## config.mk

```make
export PLATFORM = asap7
export DESIGN_NAME = uart_tx_feeder
export DESIGN_NICKNAME = d
export VERILOG_FILES = /design/src/rtl/uart_pkg.sv /design/src/rtl/sync_fifo.sv /design/src/rtl/uart_tx_feeder.sv
export SDC_FILE = /design/constraint.sdc
export NUM_CORES = 1
export LEC_CHECK = 0
export CAP_MARGIN = 25
export CORE_ASPECT_RATIO = 0.5
export CORE_MARGIN = 1.2
export CORE_UTILIZATION = 60
export CORNER = BC
export DETAILED_ROUTE_END_ITERATION = 10
export DONT_BUFFER_PORTS = 1
export PLACE_DENSITY = 0.79
export SLEW_MARGIN = 10
export SYNTH_ARGS = -nofsm -noshare
export SYNTH_HDL_FRONTEND = slang
export SYNTH_SLANG_ARGS = --single-unit
```

## constraint.sdc

```tcl
# times in ps, capacitances in fF
create_clock -name clk -period 500 [get_ports clk]
set_input_delay 25 -clock clk [delete_from_list [all_inputs] [get_ports clk]]
set_output_delay 25 -clock clk [all_outputs]
set_load 10 [all_outputs]
```

## src/rtl/uart_pkg.sv

```systemverilog
// uart_pkg: shared encodings and constants for the uart transmit path.
package uart_pkg;

   localparam int BYTE_W = 8;

   // Feeder handshake states.
   typedef enum logic [1:0] {
      IDLE      = 2'd0,
      TRIG      = 2'd1,
      WAIT_DONE = 2'd2
   } feedState_t;

   // Baud-select codes understood by uart.
   typedef enum logic [2:0] {
      BAUD_9600   = 3'd0,
      BAUD_19200  = 3'd1,
      BAUD_38400  = 3'd2,
      BAUD_57600  = 3'd3,
      BAUD_115200 = 3'd4
   } baudSel_t;

endpackage

```

## src/rtl/sync_fifo.sv

```systemverilog
// sync_fifo: circular-buffer FIFO with count register; push ignored when full, pop ignored when empty.
module sync_fifo
   import uart_pkg::*;
#(
   parameter int WIDTH      = BYTE_W,
   parameter int DEPTH_LOG2 = 4
) (
   input  logic                  clk,
   input  logic                  nRst,
   input  logic                  push,
   input  logic                  pop,
   input  logic [WIDTH-1:0]      wrData,
   output logic [WIDTH-1:0]      rdData,
   output logic                  full,
   output logic                  empty,
   output logic [DEPTH_LOG2:0]   level
);

   localparam int DEPTH = 1 << DEPTH_LOG2;

   logic [WIDTH-1:0]      mem [DEPTH];
   logic [DEPTH_LOG2-1:0] wrPtr;
   logic [DEPTH_LOG2-1:0] rdPtr;
   logic                  doPush;
   logic                  doPop;

   assign full   = level == (DEPTH_LOG2 + 1)'(DEPTH);
   assign empty  = level == '0;
   assign doPush = push && !full;
   assign doPop  = pop && !empty;
   assign rdData = mem[rdPtr];

   // Storage array; contents need no reset since the count guards every read.
   always_ff @(posedge clk) begin
      if (doPush) mem[wrPtr] <= wrData;
   end

   // Pointers wrap naturally; a simultaneous push and pop leaves the count unchanged.
   always_ff @(posedge clk or negedge nRst) begin
      if (!nRst) begin
         wrPtr <= '0;
         rdPtr <= '0;
         level <= '0;
      end else begin
         wrPtr <= wrPtr + DEPTH_LOG2'(doPush);
         rdPtr <= rdPtr + DEPTH_LOG2'(doPop);
         level <= level + (DEPTH_LOG2 + 1)'(doPush) - (DEPTH_LOG2 + 1)'(doPop);
      end
   end

endmodule

```

## src/rtl/uart_tx_feeder.sv

```systemverilog
// uart_tx_feeder: buffers producer bytes and hands them to uart one at a time over txTrig/txDone.
module uart_tx_feeder
   import uart_pkg::*;
#(
   parameter int DEPTH_LOG2  = 4,
   parameter int ACK_TIMEOUT = 15
) (
   input  logic                  clk,
   input  logic                  nRst,
   input  logic                  wrEn,
   input  logic [BYTE_W-1:0]     wrData,
   output logic                  full,
   output logic [DEPTH_LOG2:0]   level,
   output logic                  ovf,
   output logic                  tmo,
   input  logic                  clrErr,
   output logic                  busy,
   output logic [BYTE_W-1:0]     txByte,
   output logic                  txTrig,
   input  logic                  txDone
);

   localparam int CW = $clog2(ACK_TIMEOUT + 1);

   feedState_t         state;
   feedState_t         nextState;
   logic               empty;
   logic               popHead;
   logic               tmoHit;
   logic [CW-1:0]      tmoCnt;
   logic [BYTE_W-1:0]  head;

   sync_fifo #(
      .WIDTH      (BYTE_W),
      .DEPTH_LOG2 (DEPTH_LOG2)
   ) fifo (
      .clk    (clk),
      .nRst   (nRst),
      .push   (wrEn),
      .pop    (popHead),
      .wrData (wrData),
      .rdData (head),
      .full   (full),
      .empty  (empty),
      .level  (level)
   );

   assign busy = state != IDLE;

   // Next state: pop when the transmitter is idle, hold trigger until it acknowledges or times out.
   always_comb begin
      nextState = state;
      popHead   = 1'b0;
      tmoHit    = 1'b0;
      case (state)
         IDLE: if (!empty && txDone) begin
            popHead   = 1'b1;
            nextState = TRIG;
         end
         TRIG: if (!txDone) nextState = WAIT_DONE;
            else if (tmoCnt == CW'(ACK_TIMEOUT - 1)) begin
               tmoHit    = 1'b1;
               nextState = IDLE;
            end
         WAIT_DONE: if (txDone) nextState = IDLE;
         default: nextState = IDLE;
      endcase
   end

   // State, output byte, registered trigger (one cycle behind TRIG), timeout counter and sticky flags.
   always_ff @(posedge clk or negedge nRst) begin
      if (!nRst) begin
         state  <= IDLE;
         txByte <= '0;
         txTrig <= 1'b0;
         tmoCnt <= '0;
         ovf    <= 1'b0;
         tmo    <= 1'b0;
      end else begin
         state  <= nextState;
         txByte <= popHead ? head : txByte;
         txTrig <= state == TRIG;
         tmoCnt <= state == TRIG ? tmoCnt + CW'(1) : '0;
         ovf    <= (wrEn && full) || (ovf && !clrErr);
         tmo    <= tmoHit || (tmo && !clrErr);
      end
   end

endmodule

```

======== Word-level counts from Yosys, hierarchy flattened ========
Memory sizes are Yosys's and may differ from the RTL's. A register that Yosys moved wholly into a read port is not among the register bits.
Index checks and enable logic that the tools add are counted.
storage, ports and cells
  bits in registers ....................... 22
  latch bits .............................. 0
  bits in writable memories ............... 128
  memory bits (read-only) ................. 0
  input bits .............................. 13
  output and inout bits ................... 18
  word-level logic and storage cells ...... 50
  memories kept ........................... 1
operators by class
  add/subtract/negate cells ............... 5
  $mul .................................... 0
  divide/modulo/power cells ............... 0
  magnitude comparators ................... 0
  eq/ne operators ......................... 7
  shift-type cells ........................ 0
  muxes and demuxes ....................... 13
  bitwise operators ....................... 0
  reductions and logical operators ........ 16
memories
  name      words  bits a word  read ports  clocked after memory_dff  write ports  line             text
  fifo.mem  16     8            1           1                         1            sync_fifo.sv:21  logic [WIDTH-1:0] mem [DEPTH];
operators with widths
  kind                                           number
  adder 4 x 1 -> 4 bit                           2
  2-to-1 mux 2 bit                               4
  2-to-1 mux 1 bit                               7
  logical AND 1 bit                              6
  one-hot mux 2 bit (3 select lines)             1
  adder 5 x 1 -> 5 bit                           1
  == test 5 bit, second input constant           1
  zero test 5 bit                                1
  subtractor 5 x 1 -> 5 bit                      1
  adder 4 x 1 -> 4 bit, second input constant    1
  == test 4 bit, second input constant           1
  zero test 1 bit                                4
  2-to-1 mux 4 bit                               1
  != test 2 bit, second input constant           2
  != test 3 bit, second input constant           1
  AND reduction 3 bit                            1
  == test 2 x 1 -> 1 bit, second input constant  1
  == test 2 bit, second input constant           1
  zero test 2 bit                                1
  logical OR 1 bit                               2
  nonzero test 2 bit                             1

======== Logic depth before layout (Yosys ltp) ========
  depth after elaboration ................. 7
  depth in mapped cells ................... 11

======== By module ========
Synthesis repeated with hierarchy kept, for this count alone.
second synthesis, totals
  cells, all modules ...................... 893
  area total of the unflattened synthesis .. 111.610 µm²
modules (own cells, without submodules)
  module          instances  cells an instance  area each (µm²)  sequential area each (µm²)
  sync_fifo       1          819                100.383          42.253
  uart_tx_feeder  1          74                 11.227           6.444

======== Worst setup path after synthesis ========
OpenSTA, ideal clock, no wires.
  path kind ............................... register to register
  start point ............................. register fifo.level[1]
  end point ............................... register fifo.level[4]
  library setup time ...................... 14.7 ps
  data arrival time ....................... 275.6 ps
  data required time ...................... 485.3 ps
  path slack .............................. 209.6 ps
  stages on the path, launching flop included .. 10
  buffers on the path ..................... 2
  cells stage by stage .................... DFFASRHQNx1 AND4x2 AOI21x1 BUFx2 BUFx2 NAND2x1 FAx1 OR4x2 AND2x2 XNOR2x2
between the ends
  longest elaborated chain between the ends .. 7
RTL lines
  what                                                          line             text
  start, declared                                               sync_fifo.sv:16  output logic [DEPTH_LOG2:0] level
  start signal, assigned                                        sync_fifo.sv:47  level <= level + (DEPTH_LOG2 + 1)'(doPush) - (DEPTH_LOG2 + 1)'(doPop);
  branches (longest 6 deep; another with adder 5 x 1 -> 5 bit)  n/a
  subtractor 5 x 1 -> 5 bit *                                   sync_fifo.sv:47
Every way passes the cells marked *.
A chain may end at the register's enable or synchronous reset.

======== Worst setup path after layout ========
Same ends and word-level chain as after synthesis.

==> impl_results.html <==
<table>
<tr><th>Metric</th><th>Value</th></tr>
<tr><th colspan="2">Run status</th></tr>
<tr><td>Run status</td><td>complete, no violations</td></tr>
<tr><th colspan="2">Layout</th></tr>
<tr><td>Final instance count without filler cells</td><td>904</td></tr>
<tr><td>Fin util</td><td>66.2%</td></tr>
<tr><td>Total inserted antenna cells</td><td>0</td></tr>
<tr><td>Share of post-route cells with drive strength above 1</td><td>23.4%</td></tr>
<tr><td>Final Instance Area</td><td>114 um^2</td></tr>
<tr><td>Final-stage net count</td><td>837</td></tr>
<tr><td>Layout-stage area growth over the synthesis result</td><td>7.01%</td></tr>
<tr><th colspan="2">Global routing</th></tr>
<tr><td>Vias in the first global route</td><td>6205</td></tr>
<tr><td>Largest net degree at the start of global routing</td><td>58</td></tr>
<tr><td>GRT Util Overall</td><td>9.86%</td></tr>
<tr><td>Final global-route overflow total</td><td>0</td></tr>
<tr><td>First-pass GRT wire length</td><td>3.18 mm</td></tr>
<tr><th colspan="2">Placed design</th></tr>
<tr><td>Global placement routability congestion</td><td>0.545</td></tr>
<tr><td>Post-Place Cells</td><td>831</td></tr>
<tr><td>Placed instance area</td><td>105 um^2</td></tr>
<tr><td>Detailed Place HPWL</td><td>1.25 mm</td></tr>
<tr><td>Quantity of I/O buffers inserted on ports</td><td>0</td></tr>
<tr><td>Worst-case setup slack after placement</td><td>206 ps</td></tr>
<tr><th colspan="2">Floorplan</th></tr>
<tr><td>Vertical die dimension</td><td>11.8 um</td></tr>
<tr><td>Die Wd</td><td>21.3 um</td></tr>
<tr><td>Die ar.</td><td>252 um^2</td></tr>
<tr><td>Std-Cell Core Area</td><td>173 um^2</td></tr>
<tr><td>Cell Rows</td><td>34</td></tr>
<tr><td>Starting density of the core</td><td>61.9%</td></tr>
<tr><td>Boundary pin count</td><td>31</td></tr>
<tr><th colspan="2">Drt</th></tr>
<tr><td>Via count</td><td>6965</td></tr>
<tr><td>Final wirelength</td><td>2.00 mm</td></tr>
<tr><td>Ratio of routed vias to standard cells</td><td>7.70</td></tr>
<tr><td>WL/cell</td><td>2.21 um</td></tr>
<tr><td>DR iter-0 viols</td><td>218</td></tr>
<tr><td>Detail Route Antenna Nets</td><td>0</td></tr>
<tr><td>Number of detailed-route iterations in the first pass</td><td>6</td></tr>
<tr><td>Drc violations</td><td>0</td></tr>
<tr><th colspan="2">Synth</th></tr>
<tr><td>Synthesized cell area</td><td>107 um^2</td></tr>
<tr><td>Primary flip-flop cell chosen by synthesis mapping</td><td>DFFHQNx1</td></tr>
<tr><td>Number of register bits inferred by synthesis</td><td>158</td></tr>
<tr><td>Top-count cell post-synth</td><td>AO21x1</td></tr>
<tr><td>Share of synthesized registers carrying an async set or reset</td><td>19.0%</td></tr>
<tr><td>Yosys top cell by area</td><td>DFFHQNx1</td></tr>
<tr><td>Sequential fraction of the synthesis area</td><td>45.6%</td></tr>
<tr><td>Top area cells in the synthesized netlist</td><td>DFFHQNx1 (35%), AO21x1 (15%), DFFASRHQNx1 (11%)</td></tr>
<tr><td>Avg Cell Area, Syn</td><td>0.135 um^2</td></tr>
<tr><td>Unique cell type count in the Yosys netlist</td><td>39</td></tr>
<tr><td>Post-synth top cells</td><td>AO21x1 (179), DFFHQNx1 (128), NOR2x1 (126)</td></tr>
<tr><td>Synthesized instance count</td><td>793</td></tr>
<tr><td>Area share of the leading cell type in the synthesized netlist</td><td>35.0%</td></tr>
<tr><td>Yosys warns</td><td>1</td></tr>
<tr><th colspan="2">Clock tree</th></tr>
<tr><td>Clock latency on the worst-skew pair</td><td>64 ps</td></tr>
<tr><td>Number of buffers created by CTS</td><td>17</td></tr>
<tr><td>Max Buffers Root-to-Sink</td><td>2</td></tr>
<tr><td>Root buffer cell</td><td>BUFx4</td></tr>
<tr><td>Clock tree from TritonCTS</td><td>done</td></tr>
<tr><td>CTS clk-pin slew, worst paths</td><td>15 ps</td></tr>
<tr><td>H-tree levels</td><td>4</td></tr>
<tr><td>Post_cts resized</td><td>0</td></tr>
<tr><td>Number of clock sinks seen by CTS</td><td>158</td></tr>
<tr><th colspan="2">Timing</th></tr>
<tr><td>Relative slew slack</td><td>64.7%</td></tr>
<tr><td>Final period utilization</td><td>59.9%</td></tr>
<tr><td>Final hold vios</td><td>0</td></tr>
<tr><td>Post-layout worst setup margin</td><td>200 ps</td></tr>
<tr><td>Count of endpoints failing setup in the final report</td><td>0</td></tr>
<tr><td>Worst-margin pin slew</td><td>113 ps</td></tr>
<tr><td>Setup_tns</td><td>0 ps</td></tr>
<tr><td>Final max-slew violation count</td><td>0</td></tr>
<tr><td>RSZ-0062 raised after global routing</td><td>no</td></tr>
<tr><td>Peak Freq</td><td>3340 MHz</td></tr>
<tr><td>Worst setup skew after layout</td><td>5.78 ps</td></tr>
<tr><td>Post-route minimum period</td><td>300 ps</td></tr>
<tr><th colspan="2">Hold path</th></tr>
<tr><td>Hold WC Path Type</td><td>primary input to async pin</td></tr>
<tr><th colspan="2">Critical path</th></tr>
<tr><td>R2R Setup Slk</td><td>200 ps</td></tr>
<tr><td>CP Data Required Time</td><td>548 ps</td></tr>
<tr><td>Arrival @ worst endpoint</td><td>347 ps</td></tr>
<tr><td>Reg2Reg Capture Point</td><td>fifo.level[4]</td></tr>
<tr><td>Length in cells of the worst reg-to-reg path</td><td>9</td></tr>
<tr><td>Category of the worst setup path capture point</td><td>flop</td></tr>
<tr><td>Path type of the worst setup path</td><td>flop to flop</td></tr>
<tr><td>Top fanout value on the critical path</td><td>10</td></tr>
<tr><td>Critical Path End</td><td>fifo.level[4]</td></tr>
<tr><td>Worst flop-to-flop path startpoint</td><td>fifo.level[1]</td></tr>
<tr><td>First element of the critical path</td><td>fifo.level[1]</td></tr>
<tr><td>Startpoint class of the critical path</td><td>flop</td></tr>
<tr><th colspan="2">Power</th></tr>
<tr><td>Cell area power density</td><td>24700 nW/um^2</td></tr>
<tr><td>Leakage</td><td>64.7 nW</td></tr>
<tr><td>Worst VDD drop</td><td>6860 uV</td></tr>
<tr><th colspan="2">Job</th></tr>
<tr><td>Max-cap violations</td><td>0</td></tr>
</table>
==> metal layers <==
metal / GRT usage [%] / share of wire, % / routed length [um]
M5: 1.95 / 1.5 / 31
M4: 2.31 / 12 / 240
M2: 24.8 / 40 / 796
M6: 0 / 0 / 0
M7: 0 / 0 / 0
M3: 19.0 / 47 / 933
==> worst min path at each step <==
stage	slack, ps	cells past startpoint	endpoint
after floorplan	8	0	fifo.level[0]
after global placement	9	0	fifo.level[2]
after detailed placement	9	0	fifo.rdPtr[3]
after CTS	0.1	4	txByte[0]
after global routing	0.5	3	tmoCnt[0]
final	0.9	3	tmoCnt[0]
==> critical path, stage by stage (launching register included) <==
cell,delay [ps]
DFFASRHQNx1,64
AND4x2,32
AOI21x1,37
XNOR2x2,34
AND2x2,16
FAx1,27
AND4x2,33
INVx1,6
AND2x2,15
XNOR2x2,20
==> sequential cells by signal, summed over array words and instances (netlist names) <==
name / flops
fifo.mem: 128
tmoCnt: 4
txTrig: 1
txByte: 8
ovf: 1
fifo.level: 5
state: 2
fifo.rdPtr: 4
fifo.wrPtr: 4
tmo: 1
==> cell type report <==
type | count | area [um^2]
clock inverter | 14 | 2.39
clock buffer | 18 | 3.60
sequential | 158 | 48.7
inverter | 51 | 2.25
multi-input combinational | 520 | 50.4
tap | 68 | 1.98
fill | 811 | 58.3
tie | 30 | 1.31
timing repair buffer | 45 | 3.63
==> logic make-up after synthesis <==
family                   share of synthesized area (%)
adder cells (fa/ha/maj)                          0.191
other                                           0.0410
AO/OA/AOI/OAI                                     22.6
XOR/XNOR                                          2.10
flip-flops                                        45.6
buffers and inverters                             7.16
AND/OR/NAND/NOR                                   22.3
==> metrics by stage <==
| stage | hold WS, ps | power, mW |
|---|---|---|
| floorplan | 8.10 | 2.27 |
| global placement | 8.81 | 2.33 |
| detailed placement | 8.94 | 2.34 |
| CTS | 0.138 | 2.81 |
| global route | 0.509 | 2.90 |
| finish | 0.868 | 2.82 |
==> cells in the final DEF (no fill, tap or decap), types with 23 or more instances in the layout <==
master,n
NOR2x1,126
TIEHIx1,30
DFFHQNx1,128
AO21x1,179
AND2x2,58
DFFASRHQNx1,30
NAND2x1,23
BUFx2,41
INVx1,51
==> timing repair <==
action / in CTS / in global routing
endpoints found under the hold margin: 163 / 0
setup endpoints to repair: 0 / 0
setup buffers: 0 / 0
hold buffers: 41 / 0
==> power by group <==
part	switching, mW	internal (mW)
Sequential	0.210	0.918
Combinational	0.597	0.644
Clock	0.221	0.226
Power figures use the tool's default switching activity.
